<file path="src/rtl/div_job_sequencer.sv">
// div_job_sequencer
// Queues divisor operands in a small FIFO and runs each one through an
// external divider with a START/DONE/AVAILABLE handshake. Each accepted
// request gets exactly one response, returned in request order. A zero
// operand is answered with an error without using the divider. A divider
// that does not finish within TIMEOUT cycles is abandoned and answered with
// an error.
//
// Ports
//   clk, rstn                      clock, synchronous active-low reset
//   req_valid/req_ready/req_data   operand request stream (ready = FIFO not full)
//   rsp_valid/rsp_ready            result stream handshake
//   rsp_data/rsp_err               result value and error flag
//   div_in/div_start               operand and START to the divider
//   div_done/div_available/div_out DONE, AVAILABLE and result from the divider
//   busy                           block not idle or FIFO non-empty
// All outputs are registered.

module div_job_sequencer #(
  parameter int unsigned DEPTH   = 4,
  parameter int unsigned TIMEOUT = 63
) (
  input  logic        clk,
  input  logic        rstn,
  input  logic        req_valid,
  output logic        req_ready,
  input  logic [31:0] req_data,
  output logic        rsp_valid,
  input  logic        rsp_ready,
  output logic [31:0] rsp_data,
  output logic        rsp_err,
  output logic [31:0] div_in,
  output logic        div_start,
  input  logic        div_done,
  input  logic        div_available,
  input  logic [31:0] div_out,
  output logic        busy
);

  localparam int unsigned DATA_W = 32;
  localparam int unsigned PTR_W  = $clog2(DEPTH);
  localparam int unsigned CNT_W  = PTR_W + 1;
  localparam int unsigned TMR_W  = $clog2(TIMEOUT + 1);

  typedef enum logic [1:0] {
    S_IDLE,
    S_ISSUE,
    S_WAIT_DONE,
    S_RESPOND
  } state_e;

  state_e              state_q, state_d;
  logic [DATA_W-1:0]   mem_q [DEPTH];
  logic [DATA_W-1:0]   mem_d [DEPTH];
  logic [PTR_W-1:0]    wr_ptr_q, wr_ptr_d;
  logic [PTR_W-1:0]    rd_ptr_q, rd_ptr_d;
  logic [CNT_W-1:0]    count_q, count_d;
  logic [TMR_W-1:0]    timer_q, timer_d;
  logic                req_ready_q, req_ready_d;
  logic                rsp_valid_q, rsp_valid_d;
  logic [DATA_W-1:0]   rsp_data_q, rsp_data_d;
  logic                rsp_err_q, rsp_err_d;
  logic [DATA_W-1:0]   div_in_q, div_in_d;
  logic                div_start_q, div_start_d;
  logic                busy_q, busy_d;

  logic                push;
  logic                pop;
  logic                timed_out;
  logic [DATA_W-1:0]   head;

  assign head      = mem_q[rd_ptr_q];
  // Budget runs out on the cycle that would be the TIMEOUT-th spent waiting.
  assign timed_out = (timer_q >= TMR_W'(TIMEOUT - 1));

  // Next-state, FIFO bookkeeping and registered output values.
  always_comb begin
    state_d     = state_q;
    mem_d       = mem_q;
    wr_ptr_d    = wr_ptr_q;
    rd_ptr_d    = rd_ptr_q;
    count_d     = count_q;
    timer_d     = timer_q;
    rsp_valid_d = rsp_valid_q;
    rsp_data_d  = rsp_data_q;
    rsp_err_d   = rsp_err_q;
    div_in_d    = div_in_q;
    div_start_d = div_start_q;
    push        = req_valid && req_ready_q;
    pop         = 1'b0;

    unique case (state_q)
      S_IDLE: begin
        if (count_q != '0) begin
          if (head == '0) begin
            // Zero divisor is answered directly without touching the divider.
            pop         = 1'b1;
            rsp_data_d  = 32'hFFFF_FFFF;
            rsp_err_d   = 1'b1;
            rsp_valid_d = 1'b1;
            state_d     = S_RESPOND;
          end else if (div_available) begin
            pop         = 1'b1;
            div_in_d    = head;
            div_start_d = 1'b1;
            timer_d     = '0;
            state_d     = S_ISSUE;
          end
        end
      end

      S_ISSUE: begin
        timer_d = timer_q + TMR_W'(1);
        // Divider has latched the operand once it drops AVAILABLE.
        if (!div_available) begin
          div_start_d = 1'b0;
          state_d     = S_WAIT_DONE;
        end else if (timed_out) begin
          div_start_d = 1'b0;
          rsp_data_d  = '0;
          rsp_err_d   = 1'b1;
          rsp_valid_d = 1'b1;
          state_d     = S_RESPOND;
        end
      end

      S_WAIT_DONE: begin
        timer_d = timer_q + TMR_W'(1);
        if (div_done) begin
          rsp_data_d  = div_out;
          rsp_err_d   = 1'b0;
          rsp_valid_d = 1'b1;
          state_d     = S_RESPOND;
        end else if (timed_out) begin
          div_start_d = 1'b0;
          rsp_data_d  = '0;
          rsp_err_d   = 1'b1;
          rsp_valid_d = 1'b1;
          state_d     = S_RESPOND;
        end
      end

      S_RESPOND: begin
        if (rsp_ready) begin
          rsp_valid_d = 1'b0;
          state_d     = S_IDLE;
        end
      end

      default: state_d = S_IDLE;
    endcase

    // FIFO pointers wrap naturally because DEPTH is a power of two.
    if (push) begin
      mem_d[wr_ptr_q] = req_data;
      wr_ptr_d        = wr_ptr_q + PTR_W'(1);
    end
    if (pop) begin
      rd_ptr_d = rd_ptr_q + PTR_W'(1);
    end
    unique case ({push, pop})
      2'b10:   count_d = count_q + CNT_W'(1);
      2'b01:   count_d = count_q - CNT_W'(1);
      default: count_d = count_q;
    endcase

    req_ready_d = (count_d != CNT_W'(DEPTH));
    busy_d      = (state_d != S_IDLE) || (count_d != '0);
  end

  // State and output registers; FIFO storage needs no reset.
  always_ff @(posedge clk) begin
    mem_q <= mem_d;
    if (!rstn) begin
      state_q     <= S_IDLE;
      wr_ptr_q    <= '0;
      rd_ptr_q    <= '0;
      count_q     <= '0;
      timer_q     <= '0;
      req_ready_q <= 1'b0;
      rsp_valid_q <= 1'b0;
      rsp_data_q  <= '0;
      rsp_err_q   <= 1'b0;
      div_in_q    <= '0;
      div_start_q <= 1'b0;
      busy_q      <= 1'b0;
    end else begin
      state_q     <= state_d;
      wr_ptr_q    <= wr_ptr_d;
      rd_ptr_q    <= rd_ptr_d;
      count_q     <= count_d;
      timer_q     <= timer_d;
      req_ready_q <= req_ready_d;
      rsp_valid_q <= rsp_valid_d;
      rsp_data_q  <= rsp_data_d;
      rsp_err_q   <= rsp_err_d;
      div_in_q    <= div_in_d;
      div_start_q <= div_start_d;
      busy_q      <= busy_d;
    end
  end

  assign req_ready = req_ready_q;
  assign rsp_valid = rsp_valid_q;
  assign rsp_data  = rsp_data_q;
  assign rsp_err   = rsp_err_q;
  assign div_in    = div_in_q;
  assign div_start = div_start_q;
  assign busy      = busy_q;

endmodule

</file>
<file path="config.mk">
export PLATFORM = ihp-sg13g2
export DESIGN_NAME = div_job_sequencer
export DESIGN_NICKNAME = d
export VERILOG_FILES = /design/src/rtl/div_job_sequencer.sv
export SDC_FILE = /design/constraint.sdc
export NUM_CORES = 1
export LEC_CHECK = 0
export BUFFER_PORTS_ARGS = -buffer_cell sg13g2_buf_2
export CAP_MARGIN = 10
export CORE_ASPECT_RATIO = 0.5
export CORE_MARGIN = 25
export CORE_UTILIZATION = 35
export DETAILED_ROUTE_END_ITERATION = 7
export PLACE_DENSITY_LB_ADDON = 0.08
export SYNTH_ARGS = -nofsm -noshare
export SYNTH_HDL_FRONTEND = slang
export SYNTH_SLANG_ARGS = --single-unit
</file>
<file path="constraint.sdc">
create_clock -name clk -period 3.2 [get_ports clk]
set_clock_uncertainty 0.05 [all_clocks]
set_input_delay 0.64 -clock clk [delete_from_list [all_inputs] [get_ports clk]]
set_output_delay 0.64 -clock clk [all_outputs]
set_load 0.1 [all_outputs]
</file>
Yosys cells after proc, flatten, opt, wreduce, memory -nomap -nowiden
Cells that the tools add are included. W data, S select, Z words.

Bits in registers: 212. Input bits: 70. Output and inout port bits: 69. Word-level logic and storage cells: 104.

Add/sub/neg operators: 5. Magnitude comparators: 4. Equality and inequality tests: 13. Multiplexer cells: 47. Bitwise gates (word level): 3. Reductions and logical operators: 16.

Operators with widths (count): $mux W32 (8); $bwmux W128 (1); $pmux W32 S3 (1); $bmux W32 S2 (1); $demux W32 S2 (1); $logic_not A32 Y1 (1); $mux W1 (19); $mux W6 (3); $reduce_and A4 Y1 (4); $mux W2 (7); $ne A2 B2 Y1 const B (7); $pmux W6 S2 (1); $reduce_bool A3 Y1 (3); $pmux W2 S4 (1); $add A6 B1 Y6 const B (1); $eq A2 B2 Y1 const B (3); $ge A3 B3 Y1 const B (2); $ge A6 B6 Y1 const B (1); $not A2 Y3 (2); $pmux W1 S3 (2); $pmux W3 S2 (1); $reduce_and A5 Y1 (1); $add A2 B1 Y2 const B (2); $eq A2 B1 Y1 const B (2); other kinds (11) (13).

Depth between registers and ports, before layout
Gate-level depths: netlist of run 1.

Word-level depth: 12. Gate-level depth with buffers: 12.

Worst setup path before layout of run 1
No wires, ideal clock.

Path type: flip-flop to flip-flop. From: register rd_ptr_q[0]. To: register rsp_data_q[13] (netlist: rsp_data[13]). Library setup time: 0.123 ns. Arrival time: 1.693 ns. Required time: 3.027 ns. Setup slack: 1.334 ns. Cell stages (with the launch flop): 13. Path buffers: 5. Period minus slack after synthesis: 1.866 ns. Path through: dfrbpq_1 > buf_16 > buf_16 > mux4_1 > nor4_2 > and4_1 > nand3_1 > buf_4 > a21o_1 > buf_4 > o21ai_1 > buf_8 > o21ai_1.

Cells in the longest elaborated chain, start to end: 7.

RTL lines: start, declared (RTL line 56) `logic [PTR_W-1:0] rd_ptr_q, rd_ptr_d;`; start signal, assigned (RTL line 190) `rd_ptr_q <= rd_ptr_d;`; $not A2 Y3 (not written as such) (RTL line 72) `assign head = mem_q[rd_ptr_q];`; $bmux W32 S2 (RTL line 72); $mux W32 (not written as such) (2 in series) (RTL line 72); $logic_not A32 Y1 (RTL line 95) `if (head == '0) begin`; $ne A2 B2 Y1 (no line); $reduce_and A4 Y1 (no line); end signal, assigned (RTL line 195) `rsp_data_q <= rsp_data_d;`; end, declared (RTL line 61) `logic [DATA_W-1:0] rsp_data_q, rsp_data_d;`.

No other way between the ends. The select of a mux whose other input is x is not followed. A chain may end at the register's enable or synchronous reset.

Final worst setup path of run 1
From: register rd_ptr_q[1]. To: register rsp_data_q[22] (netlist: rsp_data[22]).

Same word-level chain as after synthesis.

==> results of run 1 <==
## cell families (layout without fill, tap and decap cells)
group	after synthesis	in the layout
XOR/XNOR	7	7
other	1	212
AO/OA/AOI/OAI	136	136
AND/OR/NAND/NOR	212	212
multiplexers	164	164
flip-flops	212	212
buffers and inverters	84	264
## sequential cells by signal, summed over array words and instances, names as in the netlist
signal,count
mem_q,128
div_in,32
rsp_data,32
timer_q,6
count_q,3
rd_ptr_q,2
state_q,2
wr_ptr_q,2
busy,1
div_start,1
req_ready,1
rsp_err,1
rsp_valid,1
## critical path, cell delays in order, from the launching register on
cell and delay [ps]:
dfrbpq_1 330, buf_1 350, mux4_1 260, nor4_2 240, and4_1 270, nand3_1 290
a221oi_1 460, buf_1 270, nand2b_1 90, a21oi_1 80
## path summary, 6_finish.rpt
| kind | start | endpoint | slack (ps) | depth (start not counted) |
|---|---|---|---|---|
| worst max-delay path | rd_ptr_q[1] | rsp_data[22] | 370 | 9 |
| worst min register to register | rsp_data[18] | rsp_data[18] | 250 | 2 |
| worst max register to register | rd_ptr_q[1] | rsp_data[22] | 370 | 9 |
| worst min-delay path | rsp_data[18] | rsp_data[18] | 250 | 2 |
## cell type report
class                           count  area [µm²]  area share [%]
Multi-Input combinational cell    519        6900            31.0
Clock buffer                       33        1500            6.73
Timing Repair Buffer              207        1790            8.05
Inverter                           23         125           0.563
Clock inverter                      1        10.9          0.0489
Sequential cell                   212       10400            46.7
Tie cell                          212        1540            6.92
## per-stage QoR
step                setup WS [ps]  hold slack, ps  cells
finish                        374             251   1207
global route                 68.9             264   1207
CTS                           286             251   1207
detailed placement            292             242   1173
global placement              282             239   1173
floorplan                    1330             238   1027
## routing by layer
layer / part of all wire (%) / GRT usage (%) / vias up
Metal1: - / - / 3651
Metal2: 52 / 14.0 / 3069
Metal3: 48 / 10.8 / 35
Metal5: 0 / 0 / -
Metal4: 0.37 / 0.0270 / 0
## cells in the mapped netlist (8+ instances only)
library cell,number
mux2_1,132
a21oi_1,74
nor3_1,17
buf_1,44
mux4_1,32
nor2_1,44
o21ai_1,47
nand2_1,52
and2_1,8
inv_1,23
dfrbpq_1,212
nor4_2,8
nand2b_1,62
## power by group
group	total, mW	switching, mW	internal (mW)
clock network	2.30	0.799	1.50
registers	5.09	0.326	4.77
logic	3.12	1.99	1.13
==> implementation parameters, run 1 <==
Parameter                              Value

Floorplanning
  Num tapcells    0
  Row count    42
  Effective utilization at floorplan    a little over a third
  Standard cell core area    just over 50000 µm²
  Die width    371 µm
  # IOs    roughly 140
  Die boundary height    around 210 µm
  Area of the die    between 70000 and 80000 µm²

Clock tree
  Clock latency at the later pin of the worst-skew pair    approximately 250 ps
  Clock root buffer master    buf_16
  Setup Fix Bufs, Post-CTS    0
  Clock Pin Slew Worst Setup and Hold Paths    approximately 30 ps
  Clock tree from TritonCTS    built
  Hold-fix buffer count after cts    0
  CTS H-tree depth    2
  Clock tree buffer depth    3
  Clock sink count    212
  CTS resizes    0
  Total clock buffers created by CTS    32

Routing
  Wire length on Metal3    ~18 mm
  Average wire length per cell after detail routing    30.6 µm
  Number of DRC markers in iteration 0    about 150
  Amount of wire on Metal4 after detailed routing    approximately 140 µm
  Count of antenna-violating nets left after detailed routing    0
  Total routed wire length on the Metal2 layer    between 15 and 20 mm
  Pre-Repair DR Iteration Count    4
  DRC violations left    0
  Detailed-route vias per instance    about 5.6
  Total via count after detailed routing    between 6k and 7k
  Final Routed Wirelength    between 30 and 40 mm

Min path
  Worst hold-check path type    flop to flop

Placement
  Placed standard-cell area    ~21000 µm²
  Placed wire-length estimate    around 29 mm
  Port Buffers    between 100 and 150
  Final GP Congestion    around 0.52

Logic synthesis
  Leading register cell type out of synthesis    dfrbpq_1
  XOR/XNOR share of the synthesized area    less than 1%
  Total number of yosys warnings    1
  Simple-gate share of the synthesized area    a little over a tenth
  Post-synthesis sequential area ratio    between 50% and 60%
  Average instance area after synthesis    22.1 µm²
  Cell area after technology mapping    approximately 18000 µm²
  Share of Yosys cell area claimed by the top area cell type    between 50% and 60%
  Compound-cell area share of the yosys netlist    7.18%
  Main combinational cell family by area after synthesis    multiplexers
  Leading cell types by total area after synthesis    dfrbpq_1 (58%), mux2_1 (13%), mux4_1 (6.8%)
  Number of flip-flops and latches in the synthesized netlist    approximately 210
  Library cell occupying the most area in the post-synthesis netlist    dfrbpq_1
  Cells after synthesis    approximately 820
  Post-synthesis mux area share    20.0%
  Distinct cell type count of the synthesized netlist    30

Job
  Total of max-cap violations    0

Worst setup path
  Startpoint type of the worst setup path    flop
  Setup CP Type    flop to flop
  Critical Path AT    between 2000 and 3000 ps
  Required time worst endpoint    roughly 3300 ps
  Highest fanout seen on the critical path    8
  Kind of end point of the critical path    flop

Cells and area
  Share of the core filled with cells    between 40 and 50%
  Final-layout fill cell count    around 3.0k
  Leading cell types in the layout, fill and taps excluded    dfrbpq_1 (212), tiehi (212), buf_2 (142), mux2_1 (132), a21oi_1 (74)
  Finished layout cell area    roughly 22000 µm²
  Area growth from synthesis to final layout    23.2%
  Fraction of final layout cells with drive strength greater than 1    about 16%
  Final nets    roughly 1.3k
  Count of inserted antenna diode cells    0

Timing
  Fin Setup TNS    0 ps
  Number of failing hold endpoints at the final stage    0
  Final worst path period share    approximately nine tenths
  Peak Freq    between 300 and 400 MHz
  Max-fanout violation count    0
  RSZ-0062 raised after global routing    false
  Max-slew violation count    0
  Actual slew at the worst max-slew pin    683 ps
  Relative slew margins    72.8%
  Minimum clock period after layout    between 2000 and 3000 ps
  Setup violators final    0

GRT
  Global-route total usage across every layer    between 6 and 7%
  Initial antenna violation count    0
  First-pass GRT wire length    55.7 mm
  Total global routing overflow    0
  Pin count of the biggest net entering global routing    9
  Vias in the first global route    between 7k and 8k

Pwr
  IR drop worst, VDD    0.00567 V
  Leakage power figure    approximately 1900 nW
  Power consumption    approximately 11 mW
  Cell area power density    approximately 470 nW/µm²

Status
  Status    complete, no violations
Note: power is estimated with default switching activity, not from simulation.
==> run 2, diff against run 1 <==
BUFFER_PORTS_ARGS = not set   (was -buffer_cell sg13g2_buf_2)
DONT_BUFFER_PORTS = 1   (was not set)
clock period = 3.31 ns   (was 3.2 ns; I/O delays follow)
==> implementation parameters, run 2 (synthesis results as in run 1) <==
Parameter                              Value

Timing
  RSZ-0062 raised after global routing    false
  Max-fanout violation count    0
  Actual slew at the worst max-slew pin    558 ps
  Minimum clock period after layout    approximately 2700 ps
  Setup violators final    0
  Fin Setup TNS    0 ps
  Relative slew margins    77.8%
  Max-slew violation count    0
  Number of failing hold endpoints at the final stage    0
  Final worst path period share    82.4%
  Peak Freq    approximately 370 MHz

Pwr
  IR drop worst, VDD    ~0.0045 V
  Cell area power density    about 470 nW/µm²
  Leakage power figure    just under 2000 nW
  Power consumption    around 10 mW

Job
  Total of max-cap violations    0

Worst setup path
  Required time worst endpoint    ~3400 ps
  Max stage delay cell, worst path    a221oi_1
  Highest fanout seen on the critical path    8
  Largest stage delay, worst path    ~430 ps
  Critical Path AT    between 2000 and 3000 ps
  Setup CP Type    flop to flop
  Startpoint type of the worst setup path    flop
  Kind of cell with the highest combined delay on the critical path    simple AND/OR/NAND/NOR gates
  Cell Chain, Critical Path    buf_2, mux4_1, nor4_2, and4_1, nand3_1, a221oi_1, buf_1, nand2b_1, a21oi_1
  Critical path buffer and inverter count    2
  Kind of end point of the critical path    flop

Cells and area
  Final-layout fill cell count    roughly 3k
  Count of inserted antenna diode cells    0
  Finished layout cell area    21000 µm²
  Leading cell types in the layout, fill and taps excluded    dfrbpq_1 (212), tiehi (212), mux2_1 (132), a21oi_1 (74)
  Max FFs per register    around 130
  Fraction of final layout cells with drive strength greater than 1    5.21%
  Top register by number of flip-flops    mem_q
  Multi-input combinational cell area    between 6000 and 7000 µm²
  Register cell area after layout    slightly above 10000 µm²
  Share of the core filled with cells    between 40% and 50%
  Final nets    roughly 1.1k
  Area growth from synthesis to final layout    16.6%

Clock tree
  Hold-fix buffer count after cts    0
  Clock root buffer master    buf_16
  Clock Pin Slew Worst Setup and Hold Paths    ~30 ps
  Total clock buffers created by CTS    32
  CTS H-tree depth    2
  CTS resizes    0
  Clock latency at the later pin of the worst-skew pair    around 250 ps
  Clock tree from TritonCTS    built
  Clock sink count    approximately 210
  Setup Fix Bufs, Post-CTS    0
  Clock tree buffer depth    3

Placement
  Port Buffers    0
  Placed standard-cell area    roughly 20000 µm²
  Placed wire-length estimate    28.7 mm
  Final GP Congestion    0.521

Routing
  Uppermost metal layer occupied by signal nets    Metal5
  DRC violations left    0
  Amount of wire on Metal4 after detailed routing    126 µm
  Total via count after detailed routing    approximately 6.4k
  Final Routed Wirelength    between 30 and 40 mm
  Detailed-route vias per instance    5.92
  Number of DRC markers in iteration 0    between 200 and 250
  Total routed wire length on the Metal2 layer    approximately 19 mm
  Wire length on Metal3    approximately 18 mm
  Count of antenna-violating nets left after detailed routing    0
  Pre-Repair DR Iteration Count    4
  Average wire length per cell after detail routing    34.3 µm

Floorplanning
  Row count    42
  Num tapcells    0
  Effective utilization at floorplan    between 30% and 40%
  Standard cell core area    50900 µm²
  Area of the die    around 78000 µm²
  # IOs    139
  Die width    371 µm
  Die boundary height    211 µm

GRT
  Global-route total usage across every layer    slightly above 6%
  Pin count of the biggest net entering global routing    9
  First-pass GRT wire length    ~55 mm
  Vias in the first global route    7082
  Initial antenna violation count    0
  Total global routing overflow    0

Min path
  Worst hold-check path type    flop to flop

Status
  Status    complete, no violations
[run 2: area by class of cell]
class / count / share of cell area (%)
sequential: 212 / 49.4
multi-input combinational: 519 / 32.8
tie: 212 / 7.31
clock buffer: 33 / 7.11
timing repair buffer: 75 / 2.80
inverter: 23 / 0.595
clock inverter: 1 / 0.0517
[run 2: metal layers]
metal,global-route usage [%],up-vias
Metal3,10.9,41
Metal4,0,4
Metal2,13.8,2936
Metal1,-,3384
Metal5,0,-
[run 2: per-stage QoR]
step / hold slack, ps / setup WS (ps) / std cells
4_1_cts: 267 / 560 / 1075
3_3_place_gp: 254 / 635 / 1041
6_report: 265 / 584 / 1075
3_5_place_dp: 259 / 570 / 1041
5_1_grt: 275 / 313 / 1075
2_1_floorplan: 238 / 1440 / 1027
[run 2: where the power goes]
part           total (mW)  internal (mW)  switching (mW)
Combinational        1.81          0.938           0.870
Sequential           5.94           4.61            1.33
Clock                2.23           1.45           0.780
Total                9.98           7.00            2.98
[run 2: final timing paths]
check,startpoint,end,slack (ps),cells past startpoint
worst min register to register,mem_q[23],mem_q[23],270,1
worst max register to register,rd_ptr_q[1],rsp_data[12],580,9
worst max-delay path,rd_ptr_q[1],rsp_data[12],580,9
worst min-delay path,mem_q[23],mem_q[23],270,1
[run 2: worst reg2reg max path: cells and delay by family (launching register included)]
kind	cells	stage delay [ps]
AND/OR/NAND/NOR	4	880
buffers and inverters	2	510
flip-flops	1	370
multiplexers	1	250
AO/OA/AOI/OAI	2	520
==> run 3, diff against run 2 <==
clock period = 2.8 ns   (was 3.31 ns; I/O delays follow)
==> implementation parameters, run 3 (synthesis results as in run 1) <==
Parameter                              Value

Timing
  Max-fanout violation count    0
  Setup violators final    0
  Relative slew margins    about three quarters
  Fin Setup TNS    0 ps
  Number of failing hold endpoints at the final stage    0
  Peak Freq    approximately 400 MHz
  Minimum clock period after layout    approximately 2500 ps
  Max-slew violation count    0
  Actual slew at the worst max-slew pin    between 600 and 700 ps
  Final worst path period share    between 80% and 90%
  RSZ-0062 raised after global routing    false

Worst setup path
  Number of cells traversed by the worst register-to-register path    11
  Highest fanout seen on the critical path    8
  Worst reg2reg startpoint    rd_ptr_q[0]
  Worst R2R Setup Slack    ~330 ps
  Critical Path AT    approximately 2500 ps
  Required time worst endpoint    approximately 2900 ps
  R2r endpoint    div_in[16]
  Startpoint type of the worst setup path    flop
  Kind of end point of the critical path    flop
  Setup CP Type    flop to flop

Cells and area
  Share of the core filled with cells    between 40% and 50%
  Count of inserted antenna diode cells    0
  Final nets    1151
  Final-layout fill cell count    3045
  Area growth from synthesis to final layout    17.0%
  Max FFs per register    128
  Register cell area after layout    between 10000 and 15000 µm²
  Top register by number of flip-flops    mem_q
  Multi-input combinational cell area    ~6900 µm²
  Leading cell types in the layout, fill and taps excluded    dfrbpq_1 (212), tiehi (212), mux2_1 (132), a21oi_1 (74), buf_1 (67)
  Fraction of final layout cells with drive strength greater than 1    between 5 and 6%

GRT
  First-pass GRT wire length    roughly 54 mm
  Total global routing overflow    0
  Initial antenna violation count    0
  Vias in the first global route    around 7k
  Pin count of the biggest net entering global routing    9
  Global-route total usage across every layer    6.08%

Clock tree
  Clock root buffer master    buf_16
  Clock sink count    roughly 210
  Total clock buffers created by CTS    32
  Hold-fix buffer count after cts    0
  Clock tree buffer depth    3
  CTS H-tree depth    2
  Clock tree from TritonCTS    built
  Clock latency at the later pin of the worst-skew pair    roughly 250 ps
  Clock Pin Slew Worst Setup and Hold Paths    about 30 ps

Job
  Total of max-cap violations    0

Min path
  Critical hold path startpoint    mem_q[25]
  Worst hold-check path type    flop to flop
  Cell count of the worst hold path    1
  Hold worst-path end    mem_q[25]

Routing
  Final Routed Wirelength    36.9 mm
  Detailed-route vias per instance    between 5 and 6
  Pre-Repair DR Iteration Count    4
  DRC violations left    0
  Count of antenna-violating nets left after detailed routing    0
  Average wire length per cell after detail routing    ~34 µm
  Number of DRC markers in iteration 0    between 200 and 250
  Total via count after detailed routing    around 6.4k

Pwr
  IR drop worst, VDD    0.00428 V
  Cell area power density    about 560 nW/µm²
  Leakage power figure    just under 2000 nW

Status
  Status    complete, no violations

Placement
  Final GP Congestion    roughly 0.52
  Placed wire-length estimate    approximately 29 mm
  Port Buffers    0

Floorplanning
  # IOs    roughly 140
  Effective utilization at floorplan    about 35%
  Standard cell core area    ~51000 µm²
  Area of the die    between 70000 and 80000 µm²
  Die width    371 µm
  Row count    42
  Num tapcells    0
  Die boundary height    roughly 210 µm
run 3: cell types whose count changed in the layout (fill, tap and decap cells not counted):
| cell | before | now |
|---|---|---|
| buf_1 | 62 | 67 |
| buf_8 | 0 | 2 |
| buf_2 | 9 | 8 |
run 3: through the flow:
| stage | instances | total power, mW | area [µm²] | hold WS, ps | setup WS [ps] |
|---|---|---|---|---|---|
| after detailed placement | 1046 | 9.25 | 19600 | 259 | 226 |
| after global routing | 1081 | 12.3 | 21100 | 275 | 55.4 |
| after global placement | 1046 | 9.24 | 19600 | 254 | 248 |
| after floorplan | 1027 | 8.64 | 19600 | 238 | 934 |
| after CTS | 1080 | 11.9 | 21100 | 268 | 225 |
| final | 1081 | 11.8 | 21100 | 264 | 331 |
run 3: layer usage:
layer | track usage (%) | share of wire, % | routed length, µm
Metal2 | 13.8 | 51 | 18900
Metal3 | 10.8 | 48 | 17800
Metal5 | 0 | 0 | 0
Metal4 | 0 | 0.55 | 204
run 3: worst max-delay path, cell delays in order (launching register included):
cell and delay (ps):
dfrbpq_1 170, buf_2 130, buf_2 190, mux4_1 290, nor4_2 220, nand4_1 270
o21ai_1 240, nor3_1 230, buf_2 180, buf_1 160, nand2b_1 110, a21oi_1 90
run 3: how the worst max path moves through the flow:
| stage | start | end | slack [ps] |
|---|---|---|---|
| after floorplan | rd_ptr_q[0] | rsp_data[13] | 930 |
| after global placement | rd_ptr_q[0] | rsp_data[16] | 250 |
| after CTS | rd_ptr_q[0] | rsp_data[16] | 220 |
| after detailed placement | rd_ptr_q[0] | rsp_data[16] | 230 |
| final | rd_ptr_q[0] | div_in[16] | 330 |
| after global routing | rd_ptr_q[0] | div_in[22] | 60 |
run 3: layout make-up:
class                   instances  share of cell area, %
inverters                      23                  0.593
clock buffers                  33                   7.09
repair buffers                 81                   3.14
multi-input cells             519                   32.7
clock inverters                 1                 0.0516
tie cells                     212                   7.29
flip-flops and latches        212                   49.2
run 3: power by group:
group	internal [mW]	switching, mW
Clock	1.72	0.917
Combinational	1.13	1.00
Sequential	5.45	1.58
run 3: what timing repair did:
action,4_1_cts,5_1_grt
endpoints found under the setup margin,0,3
setup buffers,0,1
gates resized for setup,0,0
